==> config.mk <==
export PLATFORM = ihp-sg13g2
export DESIGN_NAME = ssp_tx_fifo
export DESIGN_NICKNAME = d
export VERILOG_FILES = /design/src/rtl/ssp_pkg.sv /design/src/rtl/ssp_fifo_mem.sv /design/src/rtl/ssp_tx_fifo.sv
export SDC_FILE = /design/constraint.sdc
export NUM_CORES = 1
export LEC_CHECK = 0
export BUFFER_PORTS_ARGS = -buffer_cell sg13g2_buf_2
export CAP_MARGIN = 20
export CORE_MARGIN = 24
export CORE_UTILIZATION = 40
export DETAILED_ROUTE_END_ITERATION = 10
export PLACE_DENSITY = 0.58
export REMOVE_ABC_BUFFERS = 1
export SETUP_SLACK_MARGIN = 0.4
export SYNTH_ARGS = -nofsm -noshare
export SYNTH_HDL_FRONTEND = slang
export SYNTH_SLANG_ARGS = --single-unit
==> constraint.sdc <==
create_clock -name PCLK -period 1.28 [get_ports PCLK]
set_clock_uncertainty 0.15 [all_clocks]
set_input_delay 0.192 -clock PCLK [delete_from_list [all_inputs] [get_ports PCLK]]
set_output_delay 0.192 -clock PCLK [all_outputs]
set_load 0.05 [all_outputs]
==> src/rtl/ssp_pkg.sv <==
// Shared sizing constants for the SSP transmit path.
package ssp_pkg;

  localparam int unsigned SSP_WORD_W        = 8;
  localparam int unsigned SSP_TX_FIFO_DEPTH = 4;
  localparam int unsigned SSP_TX_PTR_W      = $clog2(SSP_TX_FIFO_DEPTH);

endpackage

==> src/rtl/ssp_fifo_mem.sv <==
// Register-array storage: one synchronous write port, one asynchronous read port, no reset.
module ssp_fifo_mem #(
  parameter int unsigned WIDTH  = 8,
  parameter int unsigned DEPTH  = 4,
  parameter int unsigned ADDR_W = 2
) (
  input  logic              clk_i,
  input  logic              we_i,
  input  logic [ADDR_W-1:0] waddr_i,
  input  logic [WIDTH-1:0]  wdata_i,
  input  logic [ADDR_W-1:0] raddr_i,
  output logic [WIDTH-1:0]  rdata_o
);

  logic [WIDTH-1:0] mem_q [DEPTH];

  always_ff @(posedge clk_i) begin
    if (we_i) begin
      mem_q[waddr_i] <= wdata_i;
    end
  end

  assign rdata_o = mem_q[raddr_i];

endmodule

==> src/rtl/ssp_tx_fifo.sv <==
// SSP transmit FIFO: show-ahead head word to the serializer, full/empty decoded from
// an occupancy counter, sticky overflow on writes dropped while full.
module ssp_tx_fifo
  import ssp_pkg::*;
#(
  parameter int unsigned WIDTH = SSP_WORD_W,
  parameter int unsigned DEPTH = SSP_TX_FIFO_DEPTH
) (
  input  logic             PCLK,
  input  logic             CLEAR,
  input  logic             PSEL,
  input  logic             PWRITE,
  input  logic [WIDTH-1:0] PWDATA,
  input  logic             TxNextWord,
  output logic [WIDTH-1:0] TxData,
  output logic             TxValidWord,
  output logic             TxIsEmpty,
  output logic             SSPTXINTR,
  output logic             TxOverflow
);

  localparam int unsigned PTR_W = (DEPTH > 1) ? $clog2(DEPTH) : 1;
  localparam int unsigned CNT_W = $clog2(DEPTH) + 1;
  localparam logic [CNT_W-1:0] FULL_CNT = CNT_W'(DEPTH);

  logic [PTR_W-1:0] wr_ptr_q, wr_ptr_d;
  logic [PTR_W-1:0] rd_ptr_q, rd_ptr_d;
  logic [CNT_W-1:0] count_q, count_d;
  logic             ovf_q, ovf_d;

  logic             wr_req, full, empty, push, pop;
  logic [WIDTH-1:0] head_word;

  assign wr_req = PSEL & PWRITE;
  assign full   = (count_q == FULL_CNT);
  assign empty  = (count_q == '0);
  // Both qualifiers use the pre-edge count, so push+pop on empty keeps only the push.
  assign push   = wr_req & ~full;
  assign pop    = TxNextWord & ~empty;

  always_comb begin
    wr_ptr_d = wr_ptr_q;
    rd_ptr_d = rd_ptr_q;
    count_d  = count_q;
    ovf_d    = ovf_q | (wr_req & full);
    if (push) begin
      wr_ptr_d = wr_ptr_q + PTR_W'(1);
    end
    if (pop) begin
      rd_ptr_d = rd_ptr_q + PTR_W'(1);
    end
    case ({push, pop})
      2'b10:   count_d = count_q + CNT_W'(1);
      2'b01:   count_d = count_q - CNT_W'(1);
      default: count_d = count_q;
    endcase
  end

  always_ff @(posedge PCLK) begin
    if (CLEAR) begin
      wr_ptr_q <= '0;
      rd_ptr_q <= '0;
      count_q  <= '0;
      ovf_q    <= 1'b0;
    end else begin
      wr_ptr_q <= wr_ptr_d;
      rd_ptr_q <= rd_ptr_d;
      count_q  <= count_d;
      ovf_q    <= ovf_d;
    end
  end

  ssp_fifo_mem #(
    .WIDTH  (WIDTH),
    .DEPTH  (DEPTH),
    .ADDR_W (PTR_W)
  ) u_mem (
    .clk_i   (PCLK),
    .we_i    (push & ~CLEAR),
    .waddr_i (wr_ptr_q),
    .wdata_i (PWDATA),
    .raddr_i (rd_ptr_q),
    .rdata_o (head_word)
  );

  // Storage is never reset, so the head word is masked whenever the queue is empty.
  assign TxData      = empty ? '0 : head_word;
  assign TxValidWord = ~empty;
  assign TxIsEmpty   = empty;
  assign SSPTXINTR   = full;
  assign TxOverflow  = ovf_q;

endmodule

Yosys cells after proc, flatten, opt, wreduce, memory -nomap -nowiden
Memory sizes are Yosys's and may differ from the RTL's. A register that Yosys moved wholly into a read port is not among the register bits.
Index checks and enable logic that the tools add are counted.
Word-level totals
  register bits after elaboration: 8
  RAM bits: 32
  memories kept: 1
Operators by class
  $add $sub $neg: 4
  eq/ne operators: 3
  muxes and demuxes: 6
  bitwise logic cells: 9
  reductions and logical operators: 2
Memories
  u_mem.mem_q: depth 4, width 8, rd ports 1, clocked after memory_dff 1, wr ports 1, RTL line ssp_fifo_mem.sv:15  | logic [WIDTH-1:0] mem_q [DEPTH];
Operator list (count)
  $mux 8: 1
  $pmux 3 s2: 1
  $and 1x1->1: 5
  $add 2x1->2 const B: 2
  $mux 2: 2
  $add 3x1->3 const B: 1
  $eq 3x3->1 const B: 1
  $logic_not 3->1: 1
  $not 1->1: 3
  $sub 3x1->3 const B: 1
  $eq 2x1->1 const B: 1
  $eq 2x2->1 const B: 1
  $mux 1: 2
  $reduce_bool 2->1: 1
  $or 1x1->1: 1

Depth between registers and ports, before layout
Gate-level depths: netlist (run 1).
  depth in word-level cells: 6
  depth in mapped cells: 7
  gate-level depth less buffers: 5

Hierarchy
A second synthesis (run 1) with hierarchy kept.
Second synthesis, totals
  cells, all modules: 147
  area, all modules: 3541.6 um2
Modules (own cells, without submodules)
  ssp_fifo_mem: times used 1, cells each 83, area each 2561.9 um2, sequential area each 1567.6 um2
  ssp_tx_fifo: times used 1, cells each 64, area each 979.7 um2, sequential area each 391.9 um2

Worst setup path before layout (run 1)
No wires, ideal clock.
  path kind: register to output
  start point: register count_q[1]
  end point: output TxData[0]
  arrival: 1261 ps
  required time: 938 ps
  slack: -323 ps
  cell stages (with the launch flop): 6
  buffers on the path: 2
  cell sequence: dfrbpq_1 buf_8 nor3_1 inv_1 buf_4 and2_1
On the way
  cells in the longest elaborated chain, start to end: 2
RTL lines
  start: declaration: RTL line ssp_tx_fifo.sv:28  | logic [CNT_W-1:0] count_q, count_d;
  start signal: assignment: RTL line ssp_tx_fifo.sv:68  | count_q <= count_d;
  $logic_not 3->1: RTL line ssp_tx_fifo.sv:36  | assign empty = (count_q == '0);
  via TxIsEmpty: RTL line ssp_tx_fifo.sv:17  | output logic TxIsEmpty,
  $mux 8: RTL line ssp_tx_fifo.sv:87  | assign TxData = empty ? '0 : head_word;
  end: declaration: RTL line ssp_tx_fifo.sv:15  | output logic [WIDTH-1:0] TxData,
The timed path passes the listed nets, and every way through them passes these cells.

==> metrics.md, run 1 <==
| Metric | Value |
|---|---|
| Power Dens Cells | `629 nW/um^2` |
| Post-route minimum period | `1.29 ns` |
| Reg power frac | `0.694` |
| Initial antenna violation count | `0` |
| Crit path DAT | `0.95 ns` |
| Hpwl dp | `4800 um` |
| WL Metal3 | `2580 um` |
| Worst-path clk slew | `0.05 ns` |
| Final period util | `1.01` |
| Gpl congestion | `0.497` |
| Port Buf Inserts | `24` |
| Comb power frac | `0.114` |
| Worst-Skew Late Latency | `0.22 ns` |
| Initial core utilization | `0.422` |
| Switching Share | `0.165` |
| Area Growth Syn to Fin | `30.5%` |
| Yosys warnings | `1` |
| Worst reg2reg path endpoint | `wr_ptr_q[1]` |
| FMAX | `775 MHz` |
| Clock sink count | `42` |
| RSZ-0062 raised after global routing | `true` |
| Leakage Power | `0.276 uW` |
| TritonCTS buffer count | `9` |
| Post-Syn Area | `3630 sq um` |
| CTS H-tree depth | `3` |
| Die Wd | `143 um` |
| Final setup viols | `4` |
| Largest net degree at the start of global routing | `9` |
| CTS tree | `done` |
| WS Path Type | `register to output port` |
| Final hold vios | `0` |
| FF-to-FF Start | `count_q[0]` |
| Distinct cells, synth | `30` |
| CP max FO | `5` |
| IO Count | `25` |
| Routed vias/inst | `5.35` |
| CTS Buffer Depth | `2` |
| Slew @ Worst Pin | `0.147 ns` |
| Wire length on Metal2 | `3770 um` |
| Max Cap Viol | `0` |
| Hold WC Path Type | `primary input to register` |
| Hold Path End | `u_mem.mem_q[2][3]` |
| Peak supply drop | `4.96 mV` |
| Internal power | `2490 uW` |
| Clk pwr share | `0.191` |
| Die height | `143 um` |
| Hold Crit Start | `PWDATA[3]` |
| CP startpoint kind | `register` |
| Vias in the first global route | `1,495` |
| Syn Inst Count | `148` |
| R2R setup slack | `0.04 ns` |
| Synth Area per Inst | `24.6 sq um` |
| Sequential area share after synthesis | `0.566` |
| WHS Path Cells | `2` |
| Failing checks | `setup timing` |
| Die area | `20,500 sq um` |
| Post-layout worst setup margin | `-0.0108 ns` |
| Fin nets | `253` |
| CORE AREA | `8620 sq um` |
| Run status | `finished, violations left` |
| Critical Path RT | `0.94 ns` |
| Top-area cell type share of the netlist area | `0.566` |
| Drt wl/cell | `26.4 um` |
| Relative slew slack | `0.942` |
| Overall Global Routing Usage | `0.0465` |
| Residual DRC | `0` |
| Initial drt markers | `96` |
| Worst setup EP type | `output port` |
| Placement Setup Slack | `0.0600 ns` |
| Slew Viols, Final | `0` |
| Diode count | `0` |
| Layout Utilization | `0.550` |
| P_sw | `493 uW` |
| WL final | `6440 um` |
| Synth Register Bits | `42` |
| FF-to-FF path depth | `8` |
| Root Buffer | `buf_4` |
| DRT Pass-1 Iters | `4` |
| Cell taking the most area after synthesis | `dfrbpq_1` |
| Share of post-route cells with drive strength above 1 | `0.250` |
| First-pass GRT wire length | `10,200 um` |
| Metal4 WL | `94 um` |
| Row count | `24` |
| N_taps | `0` |
| Grt ovf | `0` |
| Synth top area cells | `dfrbpq_1 57%, mux2_1 16%, mux4_1 8.4%, buf_8 2.6%, and2_1 2.0%` |
| Via count | `1,306` |
| Final ANT Viol Nets | `0` |
| Pins over their fanout limit | `0` |
==> flip-flops by register name, indices dropped and copies added (netlist names), named ones only <==
register	cells
rd_ptr_q	2
TxOverflow	1
u_mem.mem_q	32
wr_ptr_q	2
count_q	3
==> kinds of logic (layout without fill, tap and decap cells) <==
| logic type | count (synthesis) | in the layout | share of synthesized area |
|---|---|---|---|
| and+or+nand+nor | 40 | 40 | 0.103 |
| muxes | 40 | 40 | 0.244 |
| DFF | 42 | 42 | 0.566 |
| buffers and inverters | 11 | 66 | 0.0414 |
| AOI/OAI and AO/OA | 10 | 10 | 0.0275 |
| other | 1 | 42 | 0.00200 |
| xor gates and xnor gates | 4 | 4 | 0.0160 |
==> stage by stage <==
stage	instance area (sq um)	hold slack, ns	power [uW]	instances	TNS [ns]
5_1_grt	4740	0.0166	3120	244	-0.556
6_report	4740	0.0291	2990	244	-0.0222
3_3_place_gp	4170	0.139	2380	219	0
2_1_floorplan	3790	0.0947	2290	180	-7.42
3_5_place_dp	4170	0.144	2390	219	0
4_1_cts	4690	0.0198	3000	244	-0.152
==> cell usage in the layout (no fill, tap or decap), types with 3 or more instances in the layout <==
| master | instances |
|---|---|
| mux2_1 | 32 |
| buf_4 | 14 |
| o21ai_1 | 3 |
| nand2_1 | 5 |
| dfrbpq_2 | 5 |
| and2_1 | 8 |
| a21oi_1 | 4 |
| mux4_1 | 8 |
| nor2_1 | 7 |
| buf_8 | 15 |
| buf_2 | 16 |
| dfrbpq_1 | 37 |
| nand3_1 | 3 |
| inv_1 | 6 |
| tiehi | 42 |
| xor2_1 | 4 |
| buf_1 | 10 |
==> worst max-delay path, cell delays in order, from the launching register on <==
cell and delay, ns:
dfrbpq_2 0.21, buf_8 0.10, mux4_1 0.22, and2_1 0.10
buf_8 0.09
==> layer usage <==
layer | track usage | vias up | share of wire
Metal5 | 0 | - | 0
Metal4 | 0 | 0 | 0.015
Metal3 | 0.0679 | 22 | 0.40
Metal2 | 0.125 | 568 | 0.58
Metal1 | - | 716 | -
==> cell usage after synthesis (all sizes together) <==
cell,count
nand2b,3
buf,9
nand3,3
o21ai,3
mux2,32
xor2,4
dfrbpq,42
a21oi,5
or4,1
nand2,5
nand3b,1
nor2,9
nor2b,1
nor4,1
or3,2
inv,2
mux4,8
nand4,1
nor3,2
and2,9
a221oi,1
a21o,1
tiehi,1
and3,2
==> repair_timing <==
action                                  CTS  global route
cloned                                    0             0
endpoints found under the setup margin   54            54
hold buffers                              1             0
gates resized for setup                  44             6
pin swaps                                 7             7
hold endpoints to repair                  4             0
setup buffers                             9             0
==> power by group through the flow <==
stage	logic [uW]	registers (uW)	clock network, uW
floorplan	223	2070	0
global placement	287	2090	0
detailed placement	296	2100	0
CTS	333	2070	596
global route	374	2090	656
finish	341	2070	572
==> layout make-up <==
cell class / instances / area (sq um)
clock inverter: 6 / 32.7
fill: 463 / 3880
multi-input combinational: 94 / 1440
clock buffer: 9 / 131
tie: 42 / 305
sequential: 42 / 2070
timing repair buffer: 49 / 751
inverter: 2 / 14.5
==> worst max-delay path by stage <==
| stage | start | end | slack, ns | cells after the start |
|---|---|---|---|---|
| floorplan | count_q[1] | TxData[0] | -0.61 | 3 |
| global placement | count_q[0] | u_mem.mem_q[1][5] | 0.06 | 5 |
| detailed placement | PSEL | u_mem.mem_q[0][3] | 0.06 | 6 |
| CTS | register | TxData[1] | -0.04 | 4 |
| global route | register | TxData[1] | -0.08 | 4 |
| finish | register | TxData[1] | -0.01 | 4 |
Note: power is estimated with default switching activity, not from simulation.
==> inputs of run 2 (changes only) <==
--- a/config.mk
+++ b/config.mk
@@ -12,5 +12,4 @@
 export DETAILED_ROUTE_END_ITERATION = 10
 export PLACE_DENSITY = 0.58
-export REMOVE_ABC_BUFFERS = 1
 export SETUP_SLACK_MARGIN = 0.4
 export SYNTH_ARGS = -nofsm -noshare
--- a/constraint.sdc
+++ b/constraint.sdc
@@ -3,3 +3,3 @@
 set_input_delay 0.192 -clock PCLK [delete_from_list [all_inputs] [get_ports PCLK]]
 set_output_delay 0.192 -clock PCLK [all_outputs]
-set_load 0.05 [all_outputs]
+set_load 0.02 [all_outputs]
==> run 2 against run 1 <==
The flow still finishes with violations (setup timing); final cell count rose by 2.5%; first-iteration DRC count shrank 13%; sequential share of layout area decreased by 2.1 points; design area rose by 5.4%; highest routed layer unchanged.
==> metrics.md, run 2 (synthesis gave the netlist of run 1 again) <==
| Metric | Value |
|---|---|
| Area of the multi-input gates | `1490 sq um (was 1440 sq um)` |
| CP startpoint kind | `register (unchanged)` |
| Regs by FF count | `u_mem.mem_q: 32 flops, count_q: 3 flops (unchanged)` |
| Top reg by flops | `u_mem.mem_q (unchanged)` |
| WL Metal3 | `2850 um (was 2580 um)` |
| FMAX | `774 MHz (was 775 MHz)` |
| Slew Viols, Final | `0 (unchanged)` |
| Failing checks | `setup timing (unchanged)` |
| Grt ovf | `0 (unchanged)` |
| Setup TNS | `-0.0165 ns (was -0.0222 ns)` |
| Hold WC Path Type | `primary input to register (unchanged)` |
| Cell total after placement | `217 (was 219)` |
| Final hold slack | `0.0252 ns (was 0.0291 ns)` |
| Gpl congestion | `0.466 (was 0.497)` |
| Post-layout worst setup margin | `-0.0118 ns (was -0.0108 ns)` |
| RSZ-0062 raised after global routing | `true (unchanged)` |
| Clock sink count | `42 (unchanged)` |
| Slew @ Worst Pin | `0.150 ns (was 0.147 ns)` |
| Dpl cell area | `4190 sq um (was 4170 sq um)` |
| Port Buf Inserts | `24 (unchanged)` |
| Wire length on Metal2 | `3420 um (was 3770 um)` |
| Initial antenna violation count | `0 (unchanged)` |
| Critical Path RT | `0.94 ns (about the same)` |
| Peak supply drop | `2.89 mV (was 4.96 mV)` |
| CTS H-tree depth | `3 (unchanged)` |
| Hold Crit Start | `PWDATA[4] (was PWDATA[3])` |
| Drt wl/cell | `25.2 um (was 26.4 um)` |
| TritonCTS buffer count | `9 (unchanged)` |
| Via count | `1,329 (was 1,306)` |
| Pins over their fanout limit | `0 (unchanged)` |
| Initial core utilization | `0.422 (unchanged)` |
| WS Path Type | `register to output port (unchanged)` |
| Power Dens Cells | `600 nW/um^2 (was 629 nW/um^2)` |
| DRT Pass-1 Iters | `4 (unchanged)` |
| Crit path DAT | `0.95 ns (about the same)` |
| Die area | `20,500 sq um (unchanged)` |
| Post-route minimum period | `1.29 ns (about the same)` |
| Share of post-route cells with drive strength above 1 | `0.348 (was 0.250)` |
| Diode count | `0 (unchanged)` |
| CTS tree | `done (unchanged)` |
| Routed vias/inst | `5.32 (was 5.35)` |
| Worst setup EP type | `output port (unchanged)` |
| Register Area | `2070 sq um (about the same)` |
| CP max FO | `6 (was 5)` |
| Comb power frac | `0.114 (about the same)` |
| Fill cells | `426 (was 463)` |
| Clk pwr share | `0.194 (was 0.191)` |
| N_taps | `0 (unchanged)` |
| Metal4 WL | `23 um (was 94 um)` |
| P_sw | `488 uW (was 493 uW)` |
| Max reg flops | `32 (unchanged)` |
| Run status | `finished, violations left (unchanged)` |
| Most frequent cells in the layout | `42 x tiehi, 35 x dfrbpq_1, 32 x mux2_1 (was 42 x tiehi, 37 x dfrbpq_1, 32 x mux2_1)` |
| Reg power frac | `0.692 (was 0.694)` |
| Final setup viols | `2 (was 4)` |
| Die height | `143 um (unchanged)` |
| IO Count | `25 (unchanged)` |
| First-pass GRT wire length | `9990 um (was 10,200 um)` |
| Overall power | `3000 uW (was 2990 uW)` |
| Leakage Power | `0.272 uW (was 0.276 uW)` |
| Worst-Skew Late Latency | `0.23 ns (was 0.22 ns)` |
| Root Buffer | `buf_4 (unchanged)` |
| Final instance area | `5000 sq um (was 4740 sq um)` |
| CORE AREA | `8620 sq um (unchanged)` |
| Hpwl dp | `4600 um (was 4800 um)` |
| Layout Cells excl Fill | `250 (was 244)` |
| Commonest non-fill, non-tap cell in the layout | `tiehi (unchanged)` |
| Vias in the first global route | `1,448 (was 1,495)` |
| Switching Share | `0.163 (was 0.165)` |
| CTS Buffer Depth | `2 (unchanged)` |
| Final hold vios | `0 (unchanged)` |
| Final period util | `1.01 (about the same)` |
| Max Cap Viol | `0 (unchanged)` |
| Area Growth Syn to Fin | `37.5% (was 30.5%)` |
| Initial drt markers | `84 (was 96)` |
| Internal power | `2510 uW (was 2490 uW)` |
| FF-to-FF Start | `count_q[2] (was count_q[0])` |
| Overall Global Routing Usage | `0.0456 (was 0.0465)` |
| Worst-path clk slew | `0.05 ns (about the same)` |
| Fin nets | `259 (was 253)` |
| Relative slew slack | `0.940 (was 0.942)` |
| Residual DRC | `0 (unchanged)` |
| Row count | `24 (unchanged)` |
| WL final | `6290 um (was 6440 um)` |
| Die Wd | `143 um (unchanged)` |
| Final ANT Viol Nets | `0 (unchanged)` |
| Largest net degree at the start of global routing | `9 (unchanged)` |
[run 2: cell types whose count changed in the layout (fill, tap and decap cells not counted), sizes merged]
cell	previous run	this run
buf	57	63
[run 2: cell type report]
cell class,count,area share
clock buffer,9,0.0261
clock inverter,6,0.00654
inverter,2,0.00508
multi-input combinational,94,0.298
sequential,42,0.414
tie,42,0.0610
timing repair buffer,55,0.189
[run 2: path summary, 6_finish.rpt]
check                            to  slack, ns  cells after the start
setup / recovery          TxData[2]      -0.01                      4
hold / removal    u_mem.mem_q[0][4]       0.03                      2
setup reg to reg  u_mem.mem_q[2][1]       0.08                      6
hold reg to reg          TxOverflow       0.15                      2
[run 2: timing repair]
| item | CTS | global route |
|---|---|---|
| hold buffers | 1 | 0 |
| pin swaps | 17 | 12 |
| resized for setup | 40 | 22 |
| endpoints found under the setup margin | 51 | 54 |
| hold endpoints to repair | 4 | 0 |
| setup buffers | 12 | 5 |
[run 2: through the flow]
| stage | util | worst slack, ns |
|---|---|---|
| global placement | 0.486 | 0.0586 |
| finish | 0.580 | -0.0118 |
| CTS | 0.556 | -0.0138 |
| global route | 0.580 | -0.0679 |
| floorplan | - | 0.187 |
| detailed placement | 0.486 | 0.0437 |
[run 2: layer usage]
layer	vias to the layer above	GRT usage	share of wire
Metal1	724	-	-
Metal2	598	0.113	0.54
Metal3	7	0.0742	0.45
Metal4	0	0	0.0037
Metal5	-	0	0
[run 2: worst max-delay path, stage by stage, from the launching register on]
cell and delay, ns:
dfrbpq_2 0.21, buf_8 0.10, mux4_1 0.23, and2_2 0.10, buf_8 0.08
[run 2: power by group through the flow]
stage / Combinational [uW] / Clock (uW) / Sequential, uW
global placement: 272 / 0 / 2090
finish: 341 / 583 / 2070
global route: 368 / 658 / 2090
CTS: 329 / 598 / 2080
detailed placement: 279 / 0 / 2100
floorplan: 227 / 0 / 2070
==> inputs of run 3 (changes only) <==
SYNTH_HIERARCHICAL = 1   (was not set)
==> run 3 against run 2 <==
The run now ends clean; largest cell class unchanged; critical path type unchanged; critical path depth is the same; combinational power grew 12%; largest power group unchanged; die area is 1.7% lower.
==> metrics.md, run 3 <==
| Metric | Value |
|---|---|
| First-pass GRT wire length | `9760 um (was 9990 um)` |
| Worst-Skew Late Latency | `0.23 ns (about the same)` |
| Yosys warnings | `4 (was 1)` |
| Worst-path clk slew | `0.05 ns (about the same)` |
| Fin nets | `262 (was 259)` |
| Final hold vios | `0 (unchanged)` |
| Commonest cells in the netlist | `40 x dfrbpq_1, 33 x mux2_1, 11 x and2_1, 8 x mux4_1, 8 x nor2_1 (was 42 x dfrbpq_1, 32 x mux2_1, 8 x and2_1, 8 x mux4_1, 8 x nor2_1)` |
| CP startpoint kind | `register (unchanged)` |
| Gpl congestion | `0.469 (was 0.466)` |
| Largest net degree at the start of global routing | `9 (unchanged)` |
| Final ANT Viol Nets | `0 (unchanged)` |
| Worst setup EP type | `output port (unchanged)` |
| Die height | `142 um (was 143 um)` |
| Die area | `20,200 sq um (was 20,500 sq um)` |
| Final period util | `0.990 (was 1.01)` |
| Post-route minimum period | `1.27 ns (was 1.29 ns)` |
| CORE AREA | `8530 sq um (was 8620 sq um)` |
| CP max FO | `5 (was 6)` |
| Power Dens Cells | `611 nW/um^2 (was 600 nW/um^2)` |
| Sequential area share after synthesis | `0.553 (was 0.566)` |
| Initial drt markers | `103 (was 84)` |
| TritonCTS buffer count | `9 (unchanged)` |
| Slew Viols, Final | `0 (unchanged)` |
| Area of the multi-input gates | `1490 sq um (about the same)` |
| DRT Pass-1 Iters | `4 (unchanged)` |
| IO Count | `25 (unchanged)` |
| Most common cell on crit path | `buf_8 (unchanged)` |
| N_taps | `0 (unchanged)` |
| Synth Area per Inst | `24.1 sq um (was 24.6 sq um)` |
| Initial antenna violation count | `0 (unchanged)` |
| Via count | `1,383 (was 1,329)` |
| Top reg by flops | `u_mem/mem_q (was u_mem.mem_q)` |
| Residual DRC | `0 (unchanged)` |
| FMAX | `789 MHz (was 774 MHz)` |
| Row count | `24 (unchanged)` |
| Critical Path RT | `0.94 ns (about the same)` |
| Cell taking the most area after synthesis | `dfrbpq_1 (unchanged)` |
| Vias in the first global route | `1,462 (was 1,448)` |
| Fill cells | `438 (was 426)` |
| Max Cap Viol | `0 (unchanged)` |
| Most frequent cell after synthesis | `dfrbpq_1 (unchanged)` |
| Final setup viols | `0 (was 2)` |
| Grt ovf | `0 (unchanged)` |
| Commonest non-fill, non-tap cell in the layout | `tiehi (unchanged)` |
| Top FF cell, synth | `dfrbpq_1 (unchanged)` |
| Port Buf Inserts | `24 (unchanged)` |
| Run status | `finished, final reports clean (was finished, violations left)` |
| Max reg flops | `32 (unchanged)` |
| Hpwl dp | `4560 um (was 4600 um)` |
| Hold WC Path Type | `primary input to register (unchanged)` |
| Drt wl/cell | `25.8 um (was 25.2 um)` |
| Regs by FF count | `u_mem/mem_q: 32 flops, count_q: 3 flops (was u_mem.mem_q: 32 flops, count_q: 3 flops)` |
| Register Area | `1970 sq um (was 2070 sq um)` |
| Peak supply drop | `4.49 mV (was 2.89 mV)` |
| Initial core utilization | `0.415 (was 0.422)` |
| Die Wd | `142 um (was 143 um)` |
| Overall power | `2980 uW (was 3000 uW)` |
| Synth top area cells | `dfrbpq_1 55%, mux2_1 17%, mux4_1 8.6%, and2_1 2.8%, nor2_1 1.6% (was dfrbpq_1 57%, mux2_1 16%, mux4_1 8.4%, buf_8 2.6%, and2_1 2.0%)` |
| WL final | `6560 um (was 6290 um)` |
| Leakage Power | `0.270 uW (was 0.272 uW)` |
| Layout Cells excl Fill | `254 (was 250)` |
| Distinct cells, synth | `30 (unchanged)` |
| Crit-path cells | `buf_8 > mux4_1 > and2_2 > buf_8 (unchanged)` |
| Synth Register Bits | `40 (was 42)` |
| CTS H-tree depth | `3 (unchanged)` |
| Overall Global Routing Usage | `0.0452 (was 0.0456)` |
| Share of post-route cells with drive strength above 1 | `0.343 (was 0.348)` |
| Most frequent cells in the layout | `40 x tiehi, 34 x dfrbpq_1, 33 x mux2_1 (was 42 x tiehi, 35 x dfrbpq_1, 32 x mux2_1)` |
| Root Buffer | `buf_4 (unchanged)` |
| CTS Buffer Depth | `2 (unchanged)` |
| Slowest Stage Delay on Critical Path | `0.22 ns (was 0.23 ns)` |
| Slew @ Worst Pin | `0.170 ns (was 0.150 ns)` |
| Top-area cell type share of the netlist area | `0.553 (was 0.566)` |
| Post-Syn Area | `3540 sq um (was 3630 sq um)` |
| Pins over their fanout limit | `0 (unchanged)` |
| CTS tree | `done (unchanged)` |
| Cell total after placement | `215 (was 217)` |
| Routed vias/inst | `5.44 (was 5.32)` |
| Area Growth Syn to Fin | `37.7% (was 37.5%)` |
| Relative slew slack | `0.932 (was 0.940)` |
| Diode count | `0 (unchanged)` |
| Slowest CP cell | `mux4_1 (unchanged)` |
| RSZ-0062 raised after global routing | `true (unchanged)` |
| WS Path Type | `register to output port (unchanged)` |
| Syn Inst Count | `147 (was 148)` |
| Clock sink count | `40 (was 42)` |
| Crit path DAT | `0.93 ns (was 0.95 ns)` |
| Final hold slack | `0.0278 ns (was 0.0252 ns)` |
==> run 3: kinds of logic (layout without fill, tap and decap cells) <==
group / after synthesis / in the layout / share of synthesized area
other: 2 / 40 / 0.00410
buffers and inverters: 12 / 81 / 0.0374
AOI/OAI and AO/OA: 10 / 10 / 0.0297
DFF: 40 / 40 / 0.553
and+or+nand+nor: 38 / 38 / 0.104
muxes: 41 / 41 / 0.255
xor gates and xnor gates: 4 / 4 / 0.0164
==> run 3: final cells by class <==
class / instances / area share
flip-flops and latches: 40 / 0.404
multi-input cells: 93 / 0.306
repair buffers: 61 / 0.187
tie cells: 40 / 0.0595
clock buffers: 16 / 0.0372
inverters: 4 / 0.00632
==> run 3: critical path, delay by kind of cell, from the launching register on <==
family	cells	cell delay, ns
mux	1	0.22
buf+inv	2	0.17
flops	1	0.21
simple gates	1	0.09
==> run 3: metrics by stage <==
stage               setup slack, ns  instance area [sq um]  utilization  setup TNS [ns]
floorplan                   -0.0198                   3860            -          -0.186
global placement             0.0722                   4130        0.484               0
detailed placement        -0.000793                   4130        0.484       -0.000793
CTS                       -0.000326                   4670        0.547       -0.000326
global route                -0.0460                   4880        0.571          -0.549
finish                       0.0123                   4880        0.571               0
==> run 3: final timing paths <==
kind                          start           endpoint  slack (ns)  depth (start not counted)
hold reg to reg   u_mem/mem_q[2][6]  u_mem/mem_q[2][6]        0.17                          1
setup reg to reg         count_q[1]  u_mem/mem_q[3][2]        0.05                          6
hold / removal            PWDATA[6]  u_mem/mem_q[2][6]        0.03                          2
setup / recovery        rd_ptr_q[0]          TxData[5]        0.01                          4
==> run 3: per-layer routing <==
layer / up-vias / global-route usage / wire (um)
Metal5: - / 0 / 0
Metal2: 624 / 0.119 / 3770
Metal1: 734 / - / -
Metal3: 25 / 0.0673 / 2620
Metal4: 0 / 0.00139 / 163
==> run 3: what timing repair did <==
item / CTS / global route
setup buffers: 14 / 8
pin swaps: 10 / 9
hold endpoints to repair: 1 / 0
endpoints found under the setup margin: 50 / 52
hold buffers: 1 / 0
resized for setup: 29 / 22
==> run 3: report_power, final <==
group | internal, uW | switching (uW)
logic | 250 | 131
registers | 1930 | 65.0
clock network | 319 | 288
total | 2500 | 485
